### src/rtl/riscv_defines.sv
// Shared TPR field positions, ALU tag modes and store-tag types for the tag-propagation datapath.
package riscv_defines;

  localparam int unsigned ALU_MODE_WIDTH = 3;

  localparam logic [ALU_MODE_WIDTH-1:0] ALU_MODE_AND   = 3'd0;
  localparam logic [ALU_MODE_WIDTH-1:0] ALU_MODE_OR    = 3'd1;
  localparam logic [ALU_MODE_WIDTH-1:0] ALU_MODE_CLEAR = 3'd2;
  localparam logic [ALU_MODE_WIDTH-1:0] ALU_MODE_OLD   = 3'd3;

  localparam int unsigned LOADSTORE_LOW             = 19;
  localparam int unsigned LOADSTORE_HIGH            = 21;
  localparam int unsigned LOADSTORE_EN_SOURCE       = 22;
  localparam int unsigned LOADSTORE_EN_SOURCE_ADDR  = 23;

  typedef enum logic [1:0] {
    IDLE,
    REQ,
    WAIT
  } store_tag_fsm_e;

  typedef struct packed {
    logic [31:0] addr;
    logic [3:0]  wdata;
    logic [3:0]  be;
  } store_tag_entry_t;

endpackage

### src/rtl/riscv_store_tag_fifo.sv
// Pending tag-write queue. STORE_TAG_BUFFER_EN selects a 2-entry circular FIFO;
// otherwise a single holding register.
module riscv_store_tag_fifo
  import riscv_defines::*;
(
  input  logic             clk,
  input  logic             rst,
  input  logic             push_i,
  input  store_tag_entry_t entry_i,
  input  logic             pop_i,
  output store_tag_entry_t head_o,
  output logic             empty_o,
  output logic             full_o,
  output logic             more_o
);

`ifdef STORE_TAG_BUFFER_EN
  store_tag_entry_t mem_q [2];
  logic             wr_ptr_q, wr_ptr_d;
  logic             rd_ptr_q, rd_ptr_d;
  logic [1:0]       count_q, count_d;
  logic             push_ok, pop_ok;

  assign push_ok = push_i & (count_q != 2'd2);
  assign pop_ok  = pop_i & (count_q != 2'd0);

  always_comb begin
    wr_ptr_d = wr_ptr_q + push_ok;
    rd_ptr_d = rd_ptr_q + pop_ok;
    count_d  = count_q + {1'b0, push_ok} - {1'b0, pop_ok};
  end

  always_ff @(posedge clk) begin
    if (rst) begin
      wr_ptr_q <= 1'b0;
      rd_ptr_q <= 1'b0;
      count_q  <= '0;
      for (int unsigned i = 0; i < 2; i++) mem_q[i] <= '0;
    end else begin
      wr_ptr_q <= wr_ptr_d;
      rd_ptr_q <= rd_ptr_d;
      count_q  <= count_d;
      if (push_ok) mem_q[wr_ptr_q] <= entry_i;
    end
  end

  assign head_o  = mem_q[rd_ptr_q];
  assign empty_o = (count_q == 2'd0);
  assign full_o  = (count_q == 2'd2);
  assign more_o  = (count_q == 2'd2);
`else
  store_tag_entry_t entry_q, entry_d;
  logic             valid_q, valid_d;

  always_comb begin
    valid_d = (valid_q & ~pop_i) | push_i;
    entry_d = push_i ? entry_i : entry_q;
  end

  always_ff @(posedge clk) begin
    if (rst) begin
      valid_q <= 1'b0;
      entry_q <= '0;
    end else begin
      valid_q <= valid_d;
      entry_q <= entry_d;
    end
  end

  assign head_o  = entry_q;
  assign empty_o = ~valid_q;
  assign full_o  = valid_q;
  assign more_o  = 1'b0;
`endif

endmodule

### src/rtl/riscv_store_propagation.sv
// Store tag propagation: computes the store tag from the TPR and issues tag-memory writes
// through a req/gnt/rvalid handshake. Queue depth set by STORE_TAG_BUFFER_EN.
module riscv_store_propagation
  import riscv_defines::*;
(
  input  logic        clk,
  input  logic        rst,
  input  logic        store_valid_i,
  output logic        store_ready_o,
  input  logic [31:0] store_addr_i,
  input  logic [3:0]  store_be_i,
  input  logic        rs1_i_tag,
  input  logic        rs2_i_tag,
  input  logic [31:0] tpr_i,
  output logic        tag_req_o,
  input  logic        tag_gnt_i,
  output logic [31:0] tag_addr_o,
  output logic [3:0]  tag_wdata_o,
  output logic [3:0]  tag_be_o,
  input  logic        tag_rvalid_i,
  output logic        busy_o
);

  logic [ALU_MODE_WIDTH-1:0] mode;
  logic                      op_a, op_b, tag;
  logic                      accept, push, pop;
  logic                      fifo_empty, fifo_full, fifo_more;
  store_tag_entry_t          new_entry, head;
  store_tag_fsm_e            state_q, state_d;
  logic                      unused_bits;

  assign mode = tpr_i[LOADSTORE_HIGH:LOADSTORE_LOW];
  assign op_a = rs1_i_tag & tpr_i[LOADSTORE_EN_SOURCE_ADDR];
  assign op_b = rs2_i_tag & tpr_i[LOADSTORE_EN_SOURCE];

  always_comb begin
    tag = 1'b0;
    case (mode)
      ALU_MODE_AND: tag = op_a & op_b;
      ALU_MODE_OR:  tag = op_a | op_b;
      default:      tag = 1'b0;
    endcase
  end

`ifdef STORE_TAG_BUFFER_EN
  assign store_ready_o = ~rst & ~fifo_full;
`else
  assign store_ready_o = ~rst & ~fifo_full & (state_q == IDLE);
`endif

  // OLD mode and empty byte enables are accepted but leave memory tags untouched.
  assign accept    = store_valid_i & store_ready_o;
  assign push      = accept & (mode != ALU_MODE_OLD) & (|store_be_i);
  assign new_entry = '{addr: {store_addr_i[31:2], 2'b00}, wdata: {4{tag}}, be: store_be_i};

  riscv_store_tag_fifo u_fifo (
    .clk     (clk),
    .rst     (rst),
    .push_i  (push),
    .entry_i (new_entry),
    .pop_i   (pop),
    .head_o  (head),
    .empty_o (fifo_empty),
    .full_o  (fifo_full),
    .more_o  (fifo_more)
  );

  // Leaving IDLE on the incoming push gives the one-cycle accept-to-request latency.
  always_comb begin
    state_d = state_q;
    pop     = 1'b0;
    case (state_q)
      IDLE: if (!fifo_empty || push) state_d = REQ;
      REQ:  if (tag_gnt_i) state_d = WAIT;
      WAIT: begin
        if (tag_rvalid_i) begin
          pop     = 1'b1;
          state_d = (fifo_more || push) ? REQ : IDLE;
        end
      end
      default: state_d = IDLE;
    endcase
  end

  always_ff @(posedge clk) begin
    if (rst) state_q <= IDLE;
    else     state_q <= state_d;
  end

  assign tag_req_o   = ~rst & (state_q == REQ);
  assign tag_addr_o  = tag_req_o ? head.addr  : '0;
  assign tag_wdata_o = tag_req_o ? head.wdata : '0;
  assign tag_be_o    = tag_req_o ? head.be    : '0;
  assign busy_o      = ~rst & ~fifo_empty;

  assign unused_bits = ^{store_addr_i[1:0], tpr_i};

endmodule

### config.mk
export PLATFORM = ihp-sg13g2
export DESIGN_NAME = riscv_store_propagation
export DESIGN_NICKNAME = d
export VERILOG_FILES = /design/src/rtl/riscv_defines.sv /design/src/rtl/riscv_store_tag_fifo.sv /design/src/rtl/riscv_store_propagation.sv
export SDC_FILE = /design/constraint.sdc
export NUM_CORES = 1
export LEC_CHECK = 0
export BUFFER_PORTS_ARGS = -buffer_cell sg13g2_buf_2
export CAP_MARGIN = 20
export CORE_MARGIN = 17
export CORE_UTILIZATION = 48
export DETAILED_ROUTE_END_ITERATION = 10
export HOLD_SLACK_MARGIN = 0.08
export PLACE_DENSITY = 0.81
export SYNTH_ARGS = -nofsm -noshare
export SYNTH_HDL_FRONTEND = slang
export SYNTH_SLANG_ARGS = --single-unit
### constraint.sdc
create_clock -name clk -period 1.05 [get_ports clk]
set_input_delay 0.21 -clock clk [delete_from_list [all_inputs] [get_ports clk]]
set_output_delay 0.21 -clock clk [all_outputs]
set_load 0.005 [all_outputs]
==> flow_summary_export.csv, run 1 <==
group,metric,value,unit
clocking,htreeDepth,3,
yosys,synth-seq-cells,38,
pwr,p_switching,0.583,mW
sta,rsz0062_at_grt,"yes",
yosys,avgSynthCellArea,17.5,um^2
sta,setup_viol,76,
grt,antenna_found_initial,0,
grt,first_global_vias,2023,
sta,setup_ws,-0.139,ns
sta,fanout_violations,0,
setup_path,crit_path_start_kind,"flip-flop",
clocking,hold_buffers,0,
setup_path,path_class,"flip-flop to output port",
yosys,synth_comb_area_leader,"simple AND/OR/NAND/NOR gates",
sta,clock_skew,0.00325,ns
yosys,syn-cell-area,3880,um^2
sta,hold_viol,0,
sta,slew_viol_final,0,
setup_path,endpoint_kind,"output port",
die,die_x,124,um
die,io_pins,118,
clocking,clockBufferDepth,2,
clocking,clk-insertion-delay-late,0.23,ns
die,initial_utilization,50.0,%
grt,grt_max_degree,9,
grt,grtUsageTotal,7.77,%
clocking,cts-buffers-inserted,9,
pwr,p_per_area,585,nW/um^2
yosys,yosysTopAreaCell,"dfrbpq_1",
layout,drive_above_1_share,48.6,%
status,violations,"setup timing",
route,first_iter_violations,85,
yosys,synthDistinctLibCells,27,
placed_design,dpl_worst_slack,-0.110,ns
route,avgViaCountPerCell,4.70,
pwr,p_leak,184,nW
clocking,cts-root-buf,"buf_4",
route,vias,1799,
pwr,power.internal,2.65,mW
layout,area_growth,42.5,%
pwr,pwr-share-clk,20.2,%
pwr,vdd_drop_max,0.00591,V
setup_path,r2r-end,"u_fifo.head_o[24]$_SDFFE_PP0P_",
sta,setup_tns,-7.59,ns
clocking,cts.reportedPaths.clkPinSlew,0.04,ns
die,tap_cells,0,
pwr,pwr-share-comb,15.5,%
route,totalWireLength,8.35,mm
setup_path,reg2reg_depth,7,
grt,grt_first_pass_wirelength,13.1,mm
die,die_h,124,um
placed_design,dpl.cell_count,364,
setup_path,r2r-start,"state_q[1]$_SDFFE_PP0P_",
pwr,switching_share,18.0,%
setup_path,r2r_setup_slack,-0.12,ns
hold_path,hold_class,"input pin to flip-flop",
yosys,synth_common_cells,"nand2_1 (40), dfrbpq_1 (38), and2_1 (35), a21oi_2 (30), nand2_2 (30)",
route,wire_per_inst,21.8,um
route,dr.pass1.iters,4,
setup_path,critPathMaxFanout,8,
grt,overflow,0,
status,status,"complete, but fails checks",
sta,timing.fmax,841,MHz
layout,fin_area,5530,um^2
sta,fin_crit_sh,113,%
clocking,clock_sinks,38,
die,die_area,15400,um^2
clocking,cts_tree,"built",
yosys,ys_seq_area_share,48.0,%
layout,nNetsFinal,458,
die,core,7760,um^2
layout,diodes,0,
yosys,synth_ff_type,"dfrbpq_1",
yosys,synthMuxAreaShare,0,%
yosys,synth_top_cells_by_area,"dfrbpq_1 (48%), a21oi_2 (11%), nand2_2 (8.4%)",
yosys,synth_xor_area_share,0,%
sta,period_needed,1.19,ns
yosys,synth.most_common_cell,"nand2_1",
setup_path,arrival,0.98,ns
setup_path,crit_required,0.84,ns
yosys,synth_warnings,1,
pwr,seq_power_share,64.3,%
placed_design,dp_hpwl,6.69,mm
sta,worst_slew_pin_slew,0.264,ns
yosys,synth.top_cell.area_share,48.0,%
placed_design,io_buffers,86,
route,ant_nets,0,
placed_design,globalplace.congestion,0.567,
setup_path,setup.worst_path.start,"state_q[1]$_SDFFE_PP0P_",
yosys,netlist_instances,222,
yosys,synthSimpleGateAreaFrac,28.7,%
job,maxCapViolCount,0,
route,drcViolationCount,0,
yosys,synth-compound-area-share,13.8,%
setup_path,crit_end,"tag_addr_o[20]",
placed_design,detailed_place.area,5070,um^2
sta,relSlewSlack,89.5,%
layout,fin_cells,383,
die,std_cell_rows,23,
[per-layer routing]
layer | vias to the layer above | wire, um | track usage [%]
Metal5 | - | 0 | 0
Metal4 | 0 | 70 | 0
Metal3 | 20 | 3530 | 11.8
Metal2 | 752 | 4740 | 20.4
Metal1 | 1027 | - | -
[placed cells by master, fill, tap and decap left out, types with 5 or more instances in the layout]
master and instances:
buf_2 89, nand2_1 40, tiehi 38, dfrbpq_1 37, and2_1 34, nand2_2 30
a21oi_2 30, buf_1 20, buf_8 18, buf_4 10, a21oi_1 5
[sequential cells by signal, summed over array words and instances, names as in the netlist]
name / flops
state_q: 2
u_fifo.full_o: 1
u_fifo.head_o: 35
[worst max-delay path, cell delays in order, from the launching register on]
cell	delay [ns]
dfrbpq_2	0.19
or2_1	0.11
nor2_2	0.10
buf_8	0.12
buf_8	0.08
and2_1	0.09
buf_2	0.07
[area by class of cell]
cell class	instances	area, um^2
Clock buffer	9	131
Clock inverter	2	10.9
Fill cell	371	2230
Inverter	2	10.9
Multi-Input combinational cell	160	1650
Sequential cell	38	1860
Tie cell	40	290
Timing Repair Buffer	132	1570
[power groups by stage]
stage | Clock (mW) | Sequential, mW | Combinational (mW)
2_1_floorplan | 0 | 2.10 | 0.245
3_3_place_gp | 0 | 2.10 | 0.394
3_5_place_dp | 0 | 2.10 | 0.406
4_1_cts | 0.671 | 2.08 | 0.469
5_1_grt | 0.734 | 2.08 | 0.544
6_report | 0.653 | 2.08 | 0.503
[repair_timing]
action,CTS,global route
pin swaps,10,5
gates resized for setup,15,11
setup endpoints to repair,58,76
setup buffers,5,3
[logic make-up (layout without fill, tap and decap cells)]
kind of cell / count (synthesis) / in the layout
AOI/OAI and AO/OA: 40 / 40
buffers and inverters: 22 / 145
and+or+nand+nor: 120 / 120
DFF: 38 / 38
other: 2 / 40
[worst min-delay path by stage]
stage / cells past startpoint / slack [ns] / startpoint / end
global placement: 2 / 0.28 / u_fifo.head_o[4]$_SDFFE_PP0P_ / u_fifo.head_o[4]$_SDFFE_PP0P_
detailed placement: 2 / 0.30 / u_fifo.head_o[19]$_SDFFE_PP0P_ / u_fifo.head_o[19]$_SDFFE_PP0P_
global route: 3 / 0.13 / store_addr_i[31] / u_fifo.head_o[39]$_SDFFE_PP0P_
CTS: 3 / 0.14 / store_addr_i[30] / u_fifo.head_o[38]$_SDFFE_PP0P_
finish: 3 / 0.15 / store_addr_i[30] / u_fifo.head_o[38]$_SDFFE_PP0P_
floorplan: 2 / 0.27 / u_fifo.head_o[10]$_SDFFE_PP0P_ / u_fifo.head_o[10]$_SDFFE_PP0P_
[metrics by stage]
| stage | power, mW | hold slack (ns) | utilization, % |
|---|---|---|---|
| 4_1_cts | 3.22 | 0.138 | 69.9 |
| 2_1_floorplan | 2.34 | 0.272 | - |
| 3_3_place_gp | 2.50 | 0.283 | 65.3 |
| 5_1_grt | 3.36 | 0.131 | 71.2 |
| 3_5_place_dp | 2.51 | 0.295 | 65.3 |
| 6_report | 3.24 | 0.146 | 71.2 |
Note: power is estimated with default switching activity, not from simulation.
==> inputs of run 2 (changes only) <==
CELL_PAD_IN_SITES_DETAIL_PLACEMENT = 0   (was unset)
CELL_PAD_IN_SITES_GLOBAL_PLACEMENT = 1   (was unset)
CORE_UTILIZATION = 36   (was 48)
PLACE_DENSITY = 0.8   (was 0.81)
==> flow_summary_export.csv, run 2 (same netlist as run 1, synthesis figures left out) <==
group,metric,value,unit
pwr,seq_power_share,62.6,%
grt,grt_first_pass_wirelength,12.8,mm
pwr,pwr-share-comb,17.6,%
clocking,clock_sinks,38,
route,totalWireLength,8.41,mm
placed_design,globalplace.congestion,0.569,
grt,antenna_found_initial,0,
die,die_h,138,um
sta,period_needed,1.19,ns
hold_path,holdPathStages,3,
route,ant_nets,0,
setup_path,path_class,"flip-flop to output port",
layout,multi_input_area,1750,um^2
layout,diodes,0,
status,violations,"setup timing",
sta,timing.fmax,839,MHz
setup_path,r2r-end,"u_fifo.head_o[3]$_SDFFE_PP0P_",
pwr,switching_share,18.3,%
setup_path,arrival,0.98,ns
sta,setup_ws,-0.142,ns
layout,final_cell_mix,"buf_2 (90), nand2_2 (51), tiehi (38)",
die,std_cell_rows,26,
placed_design,dpl_worst_slack,-0.0922,ns
layout,regArea,1870,um^2
clocking,cts-buffers-inserted,9,
layout,largest_reg_flops,35,
clocking,cts.reportedPaths.clkPinSlew,0.04,ns
sta,fin_crit_sh,114,%
sta,fanout_violations,0,
placed_design,dp_hpwl,6.55,mm
layout,layout_commonest_cell,"buf_2",
sta,rsz0062_at_grt,"yes",
route,wire_per_inst,21.7,um
clocking,cts_tree,"built",
clocking,clockBufferDepth,2,
status,status,"complete, but fails checks",
die,io_pins,118,
sta,setup_viol,74,
sta,hold_viol,0,
layout,nNetsFinal,462,
sta,clock_skew,0.00537,ns
hold_path,hold_class,"input pin to flip-flop",
grt,grtUsageTotal,6.08,%
route,vias,1810,
pwr,p_switching,0.607,mW
placed_design,io_buffers,86,
clocking,cts-root-buf,"buf_4",
pwr,power,3.33,mW
die,core,10100,um^2
setup_path,critPathMaxFanout,7,
die,initial_utilization,38.2,%
setup_path,reg2reg_depth,7,
pwr,p_leak,313,nW
sta,worst_slew_pin_slew,0.249,ns
setup_path,endpoint_kind,"output port",
layout,drive_above_1_share,55.8,%
pwr,power.internal,2.72,mW
route,first_iter_violations,48,
setup_path,r2r_setup_slack,-0.10,ns
grt,first_global_vias,2025,
clocking,clk-insertion-delay-late,0.23,ns
job,maxCapViolCount,0,
layout,area_growth,51.6,%
layout,fill_cells,561,
setup_path,crit_required,0.84,ns
hold_path,holdCritStartpoint,"store_addr_i[22]",
pwr,p_per_area,566,nW/um^2
grt,overflow,0,
route,drcViolationCount,0,
pwr,vdd_drop_max,0.00849,V
hold_path,hold-path-endpoint,"u_fifo.head_o[30]$_SDFFE_PP0P_",
route,avgViaCountPerCell,4.68,
die,die_x,138,um
pwr,pwr-share-clk,19.8,%
die,tap_cells,0,
sta,slew_viol_final,0,
route,dr.pass1.iters,4,
clocking,htreeDepth,3,
die,die_area,19000,um^2
grt,grt_max_degree,9,
setup_path,r2r-start,"state_q[1]$_SDFFE_PP0P_",
setup_path,crit_path_start_kind,"flip-flop",
sta,relSlewSlack,90.0,%
==> run 2: worst max-delay path by stage <==
stage                                        from                              to  slack (ns)  cells after the start
after floorplan           state_q[0]$_SDFFE_PP0P_   u_fifo.head_o[0]$_SDFFE_PP0P_        0.06                      6
after global placement                        rst   u_fifo.head_o[0]$_SDFFE_PP0P_       -0.09                      7
after detailed placement                      rst  u_fifo.head_o[23]$_SDFFE_PP0P_       -0.09                      7
after CTS                 state_q[1]$_SDFFE_PP0P_                   tag_addr_o[5]       -0.17                      6
after global routing      state_q[1]$_SDFFE_PP0P_                   tag_addr_o[3]       -0.23                      6
final                     state_q[1]$_SDFFE_PP0P_                   tag_addr_o[3]       -0.14                      6
==> run 2: power by group through the flow <==
stage	Combinational (mW)	Clock (mW)	Sequential, mW
final	0.585	0.659	2.08
after global routing	0.632	0.749	2.09
after CTS	0.466	0.686	2.08
after detailed placement	0.400	0	2.10
after global placement	0.394	0	2.10
after floorplan	0.245	0	2.10
==> run 2: cell type report <==
cell class                      instances  area share, %
Sequential cell                        38           31.7
Timing Repair Buffer                  136           31.1
Multi-Input combinational cell        160           29.7
Clock inverter                          2          0.185
Inverter                                2          0.216
Tie cell                               40           4.94
Clock buffer                            9           2.22
==> run 2: worst max-delay path: stages, from the launching register on <==
cell and delay (ns):
dfrbpq_2 0.19, or2_1 0.11, nor2_2 0.10, buf_8 0.11, buf_1 0.08, and2_1 0.09, buf_2 0.07
==> run 2: metal layers <==
layer / part of all wire [%] / track usage [%] / wire length [um] / vias up
Metal1: - / - / - / 1040
Metal2: 53 / 14.8 / 4500 / 766
Metal3: 46 / 10.1 / 3900 / 4
Metal4: 0.12 / 0 / 10 / 0
Metal5: 0 / 0 / 0 / -
==> run 2: repair_timing <==
action / in CTS / in global routing
setup buffers: 5 / 2
gates resized for setup: 21 / 51
gates cloned: 0 / 0
pin swaps: 14 / 32
hold buffers: 0 / 0
setup endpoints to repair: 58 / 75
==> run 2: through the flow <==
stage                     TNS, ns  hold slack (ns)  cells  cell area (um^2)  util, %
after global routing       -13.03            0.121    387              5880     58.0
final                       -7.25            0.145    387              5880     58.0
after detailed placement    -2.96            0.288    369              5070     50.0
after CTS                   -7.02            0.131    385              5430     53.5
after global placement      -2.70            0.285    369              5070     50.0
after floorplan                 0            0.272    260              4150        -
==> inputs of run 3 (changes only) <==
GPL_ROUTABILITY_DRIVEN = 0   (was unset)
SKIP_LAST_GASP = 1   (was unset)
==> flow_summary_export.csv, run 3 (same netlist as run 1, synthesis figures left out) <==
group,metric,value,unit
grt,grt_use_metal4,0,%
route,avgViaCountPerCell,4.66,
route,first_iter_violations,47,
route,wire_per_inst,21.7,um
grt,first_global_vias,2025,
setup_path,r2r-start,"state_q[1]$_SDFFE_PP0P_",
die,die_h,138,um
layout,area_growth,51.5,%
route,vias,1805,
grt,overflow,0,
grt,grt_first_pass_wirelength,12.8,mm
sta,worst_slew_pin_slew,0.249,ns
sta,rsz0062_at_grt,"yes",
layout,fin_cells,387,
clocking,clock_sinks,38,
sta,clock_skew,0.00536,ns
grt,grt_max_degree,9,
die,initial_utilization,38.2,%
clocking,clockBufferDepth,2,
die,io_pins,118,
layout,largest_reg_flops,35,
layout,fill_cells,561,
setup_path,max_stage_delay,0.19,ns
layout,layout_commonest_cell,"buf_2",
clocking,cts-root-buf,"buf_4",
die,std_cell_rows,26,
status,status,"complete, but fails checks",
sta,setup_viol,74,
placed_design,dpl.cell_count,369,
layout,diodes,0,
clocking,cts.reportedPaths.clkPinSlew,0.04,ns
setup_path,crit_chain,"or2_1 > nor2_2 > buf_8 > buf_1 > and2_1 > buf_2",
setup_path,cp.buffers_inverters,3,
sta,setup_ws,-0.142,ns
setup_path,critical-path-slowest-cell,"dfrbpq_2",
setup_path,crit_required,0.84,ns
hold_path,holdCritStartpoint,"store_addr_i[22]",
layout,nNetsFinal,462,
sta,timing.fmax,839,MHz
setup_path,r2r-end,"u_fifo.head_o[3]$_SDFFE_PP0P_",
placed_design,dp_hpwl,6.55,mm
grt,use_metal2,14.8,%
sta,relSlewSlack,90.0,%
setup_path,reg2reg_depth,7,
placed_design,dpl_worst_slack,-0.0922,ns
pwr,vdd_drop_max,0.00849,V
setup_path,crit_path_start_kind,"flip-flop",
clocking,cts_tree,"built",
clocking,htreeDepth,3,
layout,post-route-util,58.0,%
pwr,p_per_area,566,nW/um^2
setup_path,critPathMaxFanout,7,
setup_path,cp_num_cells,6,
sta,slew_viol_final,0,
sta,fanout_violations,0,
grt,grt.busiest_layer,"Metal2",
job,maxCapViolCount,0,
layout,drive_above_1_share,55.6,%
route,ant_nets,0,
die,die_area,19000,um^2
grt,antenna_found_initial,0,
layout,final_cell_mix,"buf_2 (90), nand2_2 (50), tiehi (38)",
sta,fin_crit_sh,114,%
hold_path,hold_class,"input pin to flip-flop",
route,dr.pass1.iters,4,
pwr,p_leak,313,nW
clocking,clk-insertion-delay-late,0.23,ns
sta,hold_viol,0,
setup_path,crit_family,"simple AND/OR/NAND/NOR gates",
hold_path,holdPathStages,3,
hold_path,hold-path-endpoint,"u_fifo.head_o[30]$_SDFFE_PP0P_",
status,violations,"setup timing",
setup_path,r2r_setup_slack,-0.10,ns
sta,period_needed,1.19,ns
setup_path,path_class,"flip-flop to output port",
die,tap_cells,0,
clocking,cts-buffers-inserted,9,
route,drcViolationCount,0,
die,die_x,138,um
setup_path,endpoint_kind,"output port",
grt,grtUsageTotal,6.08,%
route,totalWireLength,8.41,mm
sta,whs,0.146,ns
die,core,10100,um^2
grt,grtUsagemetal3,10.1,%
setup_path,arrival,0.98,ns
placed_design,io_buffers,86,
[run 3: power breakdown]
part / total (mW) / internal, mW / switching (mW)
clock network: 0.659 / 0.320 / 0.339
registers: 2.08 / 2.06 / 0.0270
logic: 0.585 / 0.345 / 0.241
total: 3.33 / 2.72 / 0.606
[run 3: worst max-delay path by stage]
stage               slack, ns                             end                    start
floorplan                0.06   u_fifo.head_o[0]$_SDFFE_PP0P_  state_q[0]$_SDFFE_PP0P_
global placement        -0.09   u_fifo.head_o[0]$_SDFFE_PP0P_                      rst
detailed placement      -0.09  u_fifo.head_o[23]$_SDFFE_PP0P_                      rst
CTS                     -0.17                   tag_addr_o[5]  state_q[1]$_SDFFE_PP0P_
global route            -0.23                   tag_addr_o[3]  state_q[1]$_SDFFE_PP0P_
finish                  -0.14                   tag_addr_o[3]  state_q[1]$_SDFFE_PP0P_
[run 3: area by class of cell]
type	instances	area (um^2)	area share, %
Clock inverter	2	10.9	0.185
Timing Repair Buffer	136	1830	31.1
Clock buffer	9	131	2.22
Sequential cell	38	1870	31.7
Multi-Input combinational cell	160	1740	29.6
Inverter	2	12.7	0.216
Tie cell	40	290	4.94
[run 3: worst min-delay path, cell delays in order]
cell,delay [ns]
buf_2,0.06
nand2_2,0.03
a21oi_2,0.04
[run 3: repair_timing]
item / CTS / global route
setup buffers: 5 / 2
endpoints found under the setup margin: 58 / 75
resized for setup: 21 / 50
pin swaps: 14 / 30
gates cloned: 0 / 0
hold buffers: 0 / 0
[run 3: through the flow]
step	cell area, um^2	TNS (ns)	total power, mW
floorplan	4150	0	2.34
global placement	5070	-2.70	2.49
detailed placement	5070	-2.96	2.50
CTS	5430	-7.02	3.23
global route	5880	-13.03	3.47
finish	5880	-7.25	3.33
[run 3: per-layer routing]
metal   wire length (um)  up-vias
Metal2              4510      761
Metal3              3890        4
Metal4                10        0
Metal1                 -     1040
Metal5                 0        -
